<file path="config.mk">
export PLATFORM = asap7
export DESIGN_NAME = jk_excite_driver
export DESIGN_NICKNAME = d
export VERILOG_FILES = /design/src/rtl/jk_excite_driver.sv
export SDC_FILE = /design/constraint.sdc
export NUM_CORES = 1
export LEC_CHECK = 0
export BUFFER_PORTS_ARGS = -buffer_cell BUFx3_ASAP7_75t_R
export CAP_MARGIN = 20
export CORE_MARGIN = 1
export CORE_UTILIZATION = 45
export CORNER = BC
export CTS_CLUSTER_DIAMETER = 5
export DETAILED_ROUTE_END_ITERATION = 10
export PLACE_DENSITY = 0.69
export SLEW_MARGIN = 40
export SYNTH_ARGS = -nofsm -noshare
export SYNTH_HDL_FRONTEND = slang
export SYNTH_SLANG_ARGS = --single-unit
</file>
<file path="constraint.sdc">
# times in ps, capacitances in fF
create_clock -name clk -period 500 [get_ports clk]
set_clock_uncertainty 5 [all_clocks]
set_input_delay 100 -clock clk [delete_from_list [all_inputs] [get_ports clk]]
set_output_delay 100 -clock clk [all_outputs]
set_load 3 [all_outputs]
</file>
<file path="src/rtl/jk_excite_driver.sv">
// Computes J/K excitation from (present Q, target Q), drives a JK bank for one
// enable cycle, waits SETTLE cycles, then checks the bank against the target.
module jk_excite_driver #(
  parameter int unsigned WIDTH     = 4,
  parameter bit          DC_POLICY = 1'b0,
  parameter int unsigned SETTLE    = 1
) (
  input  logic             clk,
  input  logic             cl,
  input  logic             in_valid,
  output logic             in_ready,
  input  logic [WIDTH-1:0] in_target,
  input  logic [WIDTH-1:0] q_fb,
  output logic [WIDTH-1:0] j,
  output logic [WIDTH-1:0] k,
  output logic             jk_en,
  output logic             done,
  output logic             err,
  output logic [7:0]       err_cnt
);

  localparam int unsigned CNT_W   = 4;
  localparam int unsigned ERR_W   = 8;
  localparam logic [ERR_W-1:0] ERR_MAX = '1;

  typedef enum logic [1:0] {S_IDLE, S_DRIVE, S_WAIT, S_CHECK} state_t;

  state_t             state_q, state_d;
  logic [WIDTH-1:0]   target_q, target_d;
  logic [CNT_W-1:0]   cnt_q, cnt_d;
  logic [WIDTH-1:0]   j_q, j_d, k_q, k_d;
  logic               jk_en_q, jk_en_d;
  logic               done_q, done_d;
  logic               err_q, err_d;
  logic [ERR_W-1:0]   err_cnt_q, err_cnt_d;

  logic [WIDTH-1:0]   exc_j_c, exc_k_c;
  logic               mismatch_c;

  // Don't-care side of each excitation pair takes the DC_POLICY value
  assign exc_j_c    = (~q_fb & in_target) | (q_fb & {WIDTH{DC_POLICY}});
  assign exc_k_c    = (q_fb & ~in_target) | (~q_fb & {WIDTH{DC_POLICY}});
  assign mismatch_c = (q_fb != target_q);

  always_comb begin
    state_d   = state_q;
    target_d  = target_q;
    cnt_d     = cnt_q;
    j_d       = '0;
    k_d       = '0;
    jk_en_d   = 1'b0;
    done_d    = 1'b0;
    err_d     = 1'b0;
    err_cnt_d = err_cnt_q;
    unique case (state_q)
      S_IDLE: begin
        if (in_valid) begin
          target_d = in_target;
          j_d      = exc_j_c;
          k_d      = exc_k_c;
          jk_en_d  = 1'b1;
          state_d  = S_DRIVE;
        end
      end
      S_DRIVE: begin
        cnt_d   = CNT_W'(SETTLE);
        state_d = S_WAIT;
      end
      S_WAIT: begin
        cnt_d = cnt_q - CNT_W'(1);
        // Result is registered on the way into CHECK so done/err show there
        if (cnt_q == CNT_W'(1)) begin
          cnt_d   = '0;
          state_d = S_CHECK;
          done_d  = 1'b1;
          err_d   = mismatch_c;
          if (mismatch_c && (err_cnt_q != ERR_MAX)) begin
            err_cnt_d = err_cnt_q + ERR_W'(1);
          end
        end
      end
      S_CHECK: begin
        state_d = S_IDLE;
      end
      default: begin
        state_d = S_IDLE;
      end
    endcase
  end

  always_ff @(posedge clk or negedge cl) begin
    if (!cl) begin
      state_q   <= S_IDLE;
      target_q  <= '0;
      cnt_q     <= '0;
      j_q       <= '0;
      k_q       <= '0;
      jk_en_q   <= 1'b0;
      done_q    <= 1'b0;
      err_q     <= 1'b0;
      err_cnt_q <= '0;
    end else begin
      state_q   <= state_d;
      target_q  <= target_d;
      cnt_q     <= cnt_d;
      j_q       <= j_d;
      k_q       <= k_d;
      jk_en_q   <= jk_en_d;
      done_q    <= done_d;
      err_q     <= err_d;
      err_cnt_q <= err_cnt_d;
    end
  end

  assign in_ready = (state_q == S_IDLE);
  assign j        = j_q;
  assign k        = k_q;
  assign jk_en    = jk_en_q;
  assign done     = done_q;
  assign err      = err_q;
  assign err_cnt  = err_cnt_q;

endmodule

</file>
==> results_tabular.tex, run 1 <==
\begin{tabular}{lr}
\hline
Metric & Value \\
\hline
\multicolumn{2}{l}{\textbf{Status}} \\
\quad Run status & finished clean \\
\multicolumn{2}{l}{\textbf{Timing}} \\
\quad Summed negative setup slack over all endpoints & 0 ps \\
\quad Unrepaired setup endpoints after global routing & no \\
\quad Least-Margin Pin Slew & 99.3 ps \\
\quad Headroom to the max-slew limit & 69.0\% \\
\quad Crit share post-route & 50.6\% \\
\quad Number of failing hold endpoints at the final stage & 0 \\
\quad Number of pins exceeding their max-slew limit in the final report & 0 \\
\quad Achievable clock frequency & 3950 MHz \\
\quad Post-layout minimum cycle time & 253 ps \\
\quad Final setup vio count & 0 \\
\multicolumn{2}{l}{\textbf{Routing}} \\
\quad Count of nets left with antenna violations after detail routing & 0 \\
\quad Vias post-DR & 1,249 \\
\quad Wirelength per Cell & 1.32 um \\
\quad Average vias per placed instance & 5.18 \\
\quad Number of DRC markers after the initial detailed-route iteration & 22 \\
\quad Wire length on M3 & 162 um \\
\quad Post-route DRC violation count & 0 \\
\quad M4 WL post-DR & 24 um \\
\quad WL final & 317 um \\
\quad Total routed wire length on the M2 layer & 106 um \\
\quad DRT Pass-1 Iters & 3 \\
\quad Max layer used & M5 \\
\multicolumn{2}{l}{\textbf{Synthesis}} \\
\quad Cell type contributing the most total cell area after synthesis & DFFASRHQNx1\_ASAP7\_75t\_R \\
\quad Post-synth ARST share & 100\% \\
\quad Register bit total from synthesis & 29 \\
\quad Share of the yosys chip area belonging to registers & 55.5\% \\
\quad Dominant synthesized flop cell & DFFASRHQNx1\_ASAP7\_75t\_R \\
\quad Number of warnings reported in the yosys synthesis log & 1 \\
\quad Yosys cell types & 29 \\
\quad Mapped cell area & 19.8 um\^{}2 \\
\quad Portion of synthesized cell area occupied by the leading cell type & 55.5\% \\
\quad Most used standard cell by instance count after synthesis & INVx1\_ASAP7\_75t\_R \\
\quad Leading cell types by total area after synthesis & DFFASRHQNx1\_ASAP7\_75t\_R 56\%, INVx1\_ASAP7\_75t\_R 7.1\%, XNOR2x2\_ASAP7\_75t\_R 6.5\% \\
\quad Cells after Synth & 131 \\
\quad Leading post-synthesis cells by instance count & 32 x INVx1\_ASAP7\_75t\_R, 29 x DFFASRHQNx1\_ASAP7\_75t\_R, 12 x AND3x1\_ASAP7\_75t\_R \\
\quad Avg Cell Area, Syn & 0.151 um\^{}2 \\
\multicolumn{2}{l}{\textbf{Floorplanning}} \\
\quad Die Footprint & 74.5 um\^{}2 \\
\quad Horizontal die dimension & 8.63 um \\
\quad Effective utilization at floorplan & 46.4\% \\
\quad Floorplan core area & 42.7 um\^{}2 \\
\quad I/O pin total & 31 \\
\quad Cell row count & 24 \\
\quad Vertical die dimension & 8.63 um \\
\multicolumn{2}{l}{\textbf{CTS}} \\
\quad Number of CTS-inserted buffers & 5 \\
\quad Post-cts hold buffer count & 0 \\
\quad Clk root buf & BUFx2\_ASAP7\_75t\_R \\
\quad CTS tree & done \\
\quad Postcts setup bufs & 0 \\
\quad Clock Sink Count & 29 \\
\quad CTS max path bufs & 2 \\
\quad Clock latency on the worst-skew pair & 37 ps \\
\quad Maximum level of the CTS H-tree & 2 \\
\quad Clock-pin transition on the worst setup and hold timing paths & 22 ps \\
\quad CTS resizes & 0 \\
\multicolumn{2}{l}{\textbf{Job}} \\
\quad Number of maximum-capacitance violations & 0 \\
\multicolumn{2}{l}{\textbf{Pwr}} \\
\quad Total power divided by cell area & 15,700 mW/mm\^{}2 \\
\quad Leakage power & 12.1 nW \\
\quad Peak supply drop & 2410 uV \\
\multicolumn{2}{l}{\textbf{Cells and area}} \\
\quad Post-layout util & 59.5\% \\
\quad Final \#Nets & 203 \\
\quad Filler instances & 248 \\
\quad Multi-input gate area & 6.79 um\^{}2 \\
\quad Sequential standard cell area & 11.0 um\^{}2 \\
\quad Share of layout cells above drive strength 1 & 31.6\% \\
\quad Layout overhead on the synthesized area & 28.3\% \\
\quad Number of inserted diodes & 0 \\
\multicolumn{2}{l}{\textbf{Setup path}} \\
\quad Startpoint Class & flip-flop \\
\quad Critical path required time & 395 ps \\
\quad Worst R2R Path Depth & 5 \\
\quad CP arrival & 148 ps \\
\quad Kind of capture point of the worst setup path & primary output \\
\quad Critical setup path kind & flip-flop to primary output \\
\quad Largest fanout on the critical path & 10 \\
\multicolumn{2}{l}{\textbf{Global route}} \\
\quad Total routing usage reported by global routing & 5.84\% \\
\quad First-pass GRT wire length & 553 um \\
\quad Via count of the first global-routing pass & 1,295 \\
\quad Maximum number of pins on one net before global-route repair & 30 \\
\quad Total congestion overflow & 0 \\
\multicolumn{2}{l}{\textbf{Hold path}} \\
\quad Worst hold path cell count & 1 \\
\quad Worst min-delay path category & flip-flop to flip-flop \\
\multicolumn{2}{l}{\textbf{Place}} \\
\quad Placer's final routability congestion estimate & 0.480 \\
\quad IO buf count & 30 \\
\quad Half-perimeter wire length of the detailed placement result & 247 um \\
\hline
\end{tabular}
==> placed cells by master, fill, tap and decap left out <==
cell,instances
AO32x1_ASAP7_75t_R,2
OA21x2_ASAP7_75t_R,2
INVx3_ASAP7_75t_R,3
INVx2_ASAP7_75t_R,2
AND2x4_ASAP7_75t_R,1
NOR2x1_ASAP7_75t_R,5
DFFASRHQNx1_ASAP7_75t_R,29
BUFx3_ASAP7_75t_R,30
INVx1_ASAP7_75t_R,32
OR5x1_ASAP7_75t_R,1
AO21x1_ASAP7_75t_R,9
TIEHIx1_ASAP7_75t_R,29
AOI21x1_ASAP7_75t_R,2
BUFx12_ASAP7_75t_R,1
XOR2x2_ASAP7_75t_R,1
AND4x2_ASAP7_75t_R,2
NAND2x1_ASAP7_75t_R,4
AND4x1_ASAP7_75t_R,1
OR2x4_ASAP7_75t_R,1
XNOR2x1_ASAP7_75t_R,1
AND5x2_ASAP7_75t_R,1
OR4x2_ASAP7_75t_R,1
AND2x2_ASAP7_75t_R,3
AND5x1_ASAP7_75t_R,1
OR3x1_ASAP7_75t_R,2
XNOR2x2_ASAP7_75t_R,8
OR4x1_ASAP7_75t_R,2
BUFx2_ASAP7_75t_R,5
AND3x1_ASAP7_75t_R,12
==> final timing paths <==
check / startpoint / to / slack (ps)
min in group asynchronous: cl / target_q[1] / 60
max in group asynchronous: cl / err / 410
min: err_cnt[0] / err_cnt[0] / 38
min reg2reg: err_cnt[0] / err_cnt[0] / 38
max reg2reg: state_q[0] / err_cnt[5] / 267
max: state_q[0] / in_ready / 247
==> area by class of cell <==
| cell class | count | share of cell area, % |
|---|---|---|
| clock buffers | 6 | 2.35 |
| inverters | 35 | 6.25 |
| tie cells | 29 | 4.99 |
| multi-input cells | 62 | 26.7 |
| flip-flops and latches | 29 | 43.3 |
| clock inverters | 2 | 0.574 |
| repair buffers | 30 | 10.3 |
| well taps | 48 | 5.51 |
==> metrics by stage <==
step / cell area (um^2) / setup slack [ps] / total power, mW / instances / hold WS, ps
final: 25.4 / 247 / 0.399 / 241 / 38.0
after global routing: 25.4 / 242 / 0.414 / 241 / 40.6
after CTS: 25.4 / 246 / 0.402 / 241 / 37.9
after detailed placement: 24.7 / 246 / 0.342 / 233 / 37.9
after global placement: 24.7 / 248 / 0.338 / 233 / 37.9
after floorplan: 21.0 / 264 / 0.302 / 159 / 35.8
==> critical path, stage by stage, from the launching register on <==
cell	delay, ps
DFFASRHQNx1_ASAP7_75t_R	68
AND2x2_ASAP7_75t_R	26
BUFx3_ASAP7_75t_R	15
==> metal layers <==
metal / vias up / global-route usage [%]
M3: 65 / 12.0
M4: 27 / 2.67
M1: 499 / -
M2: 658 / 10.7
M7: - / 0
M5: 0 / 3.31
M6: 0 / 0
==> flip-flops by register name, indices dropped and copies added (netlist names) <==
register  flops
err_cnt       8
cnt_q         4
j             4
k             4
target_q      4
state_q       2
done          1
err           1
jk_en         1
==> report_power, final <==
part	total (mW)	switching, mW	internal, mW
sequential	0.158	0.0364	0.121
combinational	0.180	0.0809	0.0994
clock	0.0614	0.0324	0.0290
total	0.399	0.150	0.250
==> kinds of logic after synthesis <==
| group | Yosys count | synth area share, % |
|---|---|---|
| AND/OR/NAND/NOR | 37 | 18.8 |
| buffers and inverters | 39 | 9.94 |
| flip-flops | 29 | 55.5 |
| AO/OA/AOI/OAI | 15 | 7.36 |
| other | 1 | 0.221 |
| XOR/XNOR | 10 | 8.17 |
(Power assumes the default switching activity.)
==> inputs of run 2 (changes only) <==
clock period = 235 ps   (was 500 ps; I/O delays follow)
==> run 2 against run 1 <==
Against the previous run: worst setup slack got worse by 220 ps; first-iteration DRC count fell by 27%; critical path type is now flip-flop to flip-flop; via count rose by 3.6%; clock power rose by 94%; global-route usage fell by 0.22 points; largest power group unchanged; register-to-register slack got worse by 240 ps; combinational power rose by 130%; sequential power rose by 100%; sequential cell count did not move; wire length rose by 0.63%; non-clock buffer count rose by 4.
==> results_tabular.tex, run 2 (synthesized netlist as in run 1, its figures left out) <==
\begin{tabular}{lr}
\hline
Metric & Value \\
\hline
\multicolumn{2}{l}{\textbf{Timing}} \\
\quad Post-layout minimum cycle time & 210 ps \\
\quad Number of failing hold endpoints at the final stage & 0 (unchanged) \\
\quad Final setup vio count & 0 (unchanged) \\
\quad Final critical-path setup slack & 24.9 ps (-222 ps) \\
\quad Achievable clock frequency & 4760 MHz \\
\quad Least-Margin Pin Slew & 65.3 ps (-34.0 ps) \\
\quad Number of pins exceeding their max-slew limit in the final report & 0 (unchanged) \\
\quad Headroom to the max-slew limit & 79.6\% (+11 points) \\
\quad Summed negative setup slack over all endpoints & 0 ps (unchanged) \\
\quad Unrepaired setup endpoints after global routing & no \\
\quad Crit share post-route & 89.4\% \\
\multicolumn{2}{l}{\textbf{Setup path}} \\
\quad Critical setup path kind & flip-flop to flip-flop \\
\quad Worst R2R Path Depth & 5 (unchanged) \\
\quad Worst Setup EP & err\_cnt[5] \\
\quad R2R setup slack & 25 ps (-242 ps) \\
\quad CP Depth & 5 (+3) \\
\quad Kind of capture point of the worst setup path & flip-flop \\
\quad Crit-path cells & AND2x4 -> AND5x2 -> AND4x2 -> AND5x1 -> XNOR2x1 \\
\quad Critical path required time & 253 ps (-142 ps) \\
\quad Kind of cell adding the most delay to the critical path & simple AND/OR/NAND/NOR gates \\
\quad Delay contributed by the slowest stage of the critical path & 54 ps (-14 ps) \\
\quad Startpoint Class & flip-flop \\
\quad Number of buffers and inverters on the critical path & 0 (-1) \\
\quad CP arrival & 228 ps (+80 ps) \\
\quad Worst flop-to-flop path endpoint & err\_cnt[5] \\
\quad Startpoint of the worst-slack reg-to-reg timing path & cnt\_q[1] \\
\quad Largest fanout on the critical path & 6 (-4) \\
\quad Cell type of the slowest stage on the worst timing path & DFFASRHQNx1\_ASAP7\_75t\_R \\
\quad Critical Path Source & cnt\_q[1] \\
\multicolumn{2}{l}{\textbf{Global route}} \\
\quad Maximum number of pins on one net before global-route repair & 30 (unchanged) \\
\quad Total routing usage reported by global routing & 5.62\% (-0.22 points) \\
\quad Total congestion overflow & 0 (unchanged) \\
\quad Via count of the first global-routing pass & 1,265 (-2.3\%) \\
\quad First-pass GRT wire length & 531 um (-4.0\%) \\
\multicolumn{2}{l}{\textbf{CTS}} \\
\quad Post-cts hold buffer count & 0 (unchanged) \\
\quad CTS tree & done \\
\quad Postcts setup bufs & 0 (unchanged) \\
\quad Clock Sink Count & 29 (unchanged) \\
\quad Maximum level of the CTS H-tree & 2 (unchanged) \\
\quad Clk root buf & BUFx2\_ASAP7\_75t\_R \\
\quad Clock latency on the worst-skew pair & 36 ps (about the same) \\
\quad Clock-pin transition on the worst setup and hold timing paths & 21 ps (about the same) \\
\quad CTS max path bufs & 2 (unchanged) \\
\quad CTS resizes & 0 (unchanged) \\
\quad Number of CTS-inserted buffers & 5 (unchanged) \\
\multicolumn{2}{l}{\textbf{Pwr}} \\
\quad Peak supply drop & 5440 uV (+130\%) \\
\quad Switching power share of the total & 37.0\% (-0.43 points) \\
\quad Internal power contribution & 0.537 mW (+120\%) \\
\quad Leakage power & 12.3 nW (+1.8\%) \\
\quad Total power divided by cell area & 33,200 mW/mm\^{}2 (+110\%) \\
\quad Clk network pwr share & 14.0\% (-1.4 points) \\
\quad Part of the total power dissipated in combinational logic & 49.0\% (+3.9 points) \\
\quad P\_sw & 0.316 mW (+110\%) \\
\quad Sequential share of power & 37.0\% (-2.5 points) \\
\quad Tot Pwr & 0.853 mW (+110\%) \\
\multicolumn{2}{l}{\textbf{Floorplanning}} \\
\quad Vertical die dimension & 8.63 um (unchanged) \\
\quad Cell row count & 24 (unchanged) \\
\quad Die Footprint & 74.5 um\^{}2 (unchanged) \\
\quad Floorplan core area & 42.7 um\^{}2 (unchanged) \\
\quad I/O pin total & 31 (unchanged) \\
\quad Horizontal die dimension & 8.63 um (unchanged) \\
\quad Effective utilization at floorplan & 46.4\% (unchanged) \\
\multicolumn{2}{l}{\textbf{Routing}} \\
\quad Post-route DRC violation count & 0 (unchanged) \\
\quad Wirelength per Cell & 1.30 um (-1.0\%) \\
\quad DRT Pass-1 Iters & 3 (unchanged) \\
\quad WL final & 319 um (+0.63\%) \\
\quad Number of DRC markers after the initial detailed-route iteration & 16 (-27\%) \\
\quad Vias post-DR & 1,294 (+3.6\%) \\
\quad Count of nets left with antenna violations after detail routing & 0 (unchanged) \\
\quad Average vias per placed instance & 5.28 (+1.9\%) \\
\multicolumn{2}{l}{\textbf{Cells and area}} \\
\quad Number of non-filler instances in the completed layout & 245 (+1.7\%) \\
\quad Commonest non-fill, non-tap cells in the layout & 34 x BUFx3\_ASAP7\_75t\_R, 32 x INVx1\_ASAP7\_75t\_R, 29 x DFFASRHQNx1\_ASAP7\_75t\_R, 29 x TIEHIx1\_ASAP7\_75t\_R, 12 x AND3x1\_ASAP7\_75t\_R \\
\quad Final \#Nets & 207 (+2.0\%) \\
\quad Flip-flop count of the largest register after layout & 8 (unchanged) \\
\quad Layout overhead on the synthesized area & 29.8\% \\
\quad Number of inserted diodes & 0 (unchanged) \\
\quad Most common library cell in the layout ignoring fill and taps & BUFx3\_ASAP7\_75t\_R \\
\quad Share of layout cells above drive strength 1 & 33.0\% (+1.4 points) \\
\multicolumn{2}{l}{\textbf{Place}} \\
\quad Placer's final routability congestion estimate & 0.482 (+0.54\%) \\
\quad Dpl ws & 28.8 ps (-218 ps) \\
\quad IO buf count & 30 (unchanged) \\
\quad Half-perimeter wire length of the detailed placement result & 241 um (-2.3\%) \\
\quad Placed instance count & 237 (+1.7\%) \\
\multicolumn{2}{l}{\textbf{Hold path}} \\
\quad Worst min-delay path category & primary input to asynchronous set/reset pin \\
\multicolumn{2}{l}{\textbf{Status}} \\
\quad Run status & finished clean \\
\multicolumn{2}{l}{\textbf{Job}} \\
\quad Number of maximum-capacitance violations & 0 (unchanged) \\
\hline
\end{tabular}
-- run 2: layout make-up --
class                   count  area [um^2]
fillers                   238         17.0
flip-flops and latches     29         11.0
multi-input cells          62         6.79
repair buffers             34         2.97
inverters                  35         1.59
well taps                  48         1.40
tie cells                  29         1.27
clock buffers               7        0.612
clock inverters             1       0.0729
-- run 2: worst min path at each step --
| stage | endpoint | slack (ps) | depth (start not counted) |
|---|---|---|---|
| floorplan | cnt_q[0] | 25 | 0 |
| global placement | err_cnt[0] | 38 | 1 |
| detailed placement | err_cnt[0] | 38 | 1 |
| CTS | k[1] | 10 | 1 |
| global route | k[1] | 10 | 1 |
| finish | k[1] | 10 | 1 |
-- run 2: through the flow --
stage / hold slack [ps] / utilization [%] / cell area [um^2]
finish: 10.3 / 60.2 / 25.7
CTS: 10.4 / 60.2 / 25.7
detailed placement: 37.9 / 58.6 / 25.0
global placement: 38.1 / 58.6 / 25.0
floorplan: 25.1 / - / 21.0
global route: 9.73 / 60.2 / 25.7
-- run 2: worst register-to-register path, stage by stage (launching register included) --
cell                     delay (ps)
DFFASRHQNx1_ASAP7_75t_R          54
AND2x4_ASAP7_75t_R               18
AND5x2_ASAP7_75t_R               32
AND4x2_ASAP7_75t_R               36
AND5x1_ASAP7_75t_R               35
XNOR2x1_ASAP7_75t_R              17
-- run 2: power groups by stage --
stage,sequential (mW),clock [mW],combinational [mW]
final,0.316,0.119,0.418
after floorplan,0.317,0,0.325
after detailed placement,0.322,0,0.419
after CTS,0.317,0.121,0.421
after global placement,0.321,0,0.414
after global routing,0.321,0.125,0.437
-- run 2: per-layer routing --
metal	share of wire, %	vias up	wire, um	track usage [%]
M6	0	0	0	0
M1	-	505	-	-
M2	34	694	107	10.4
M7	0	-	0	0
M3	51	68	162	11.2
M4	8.2	27	26	2.83
M5	7.2	0	23	3.19
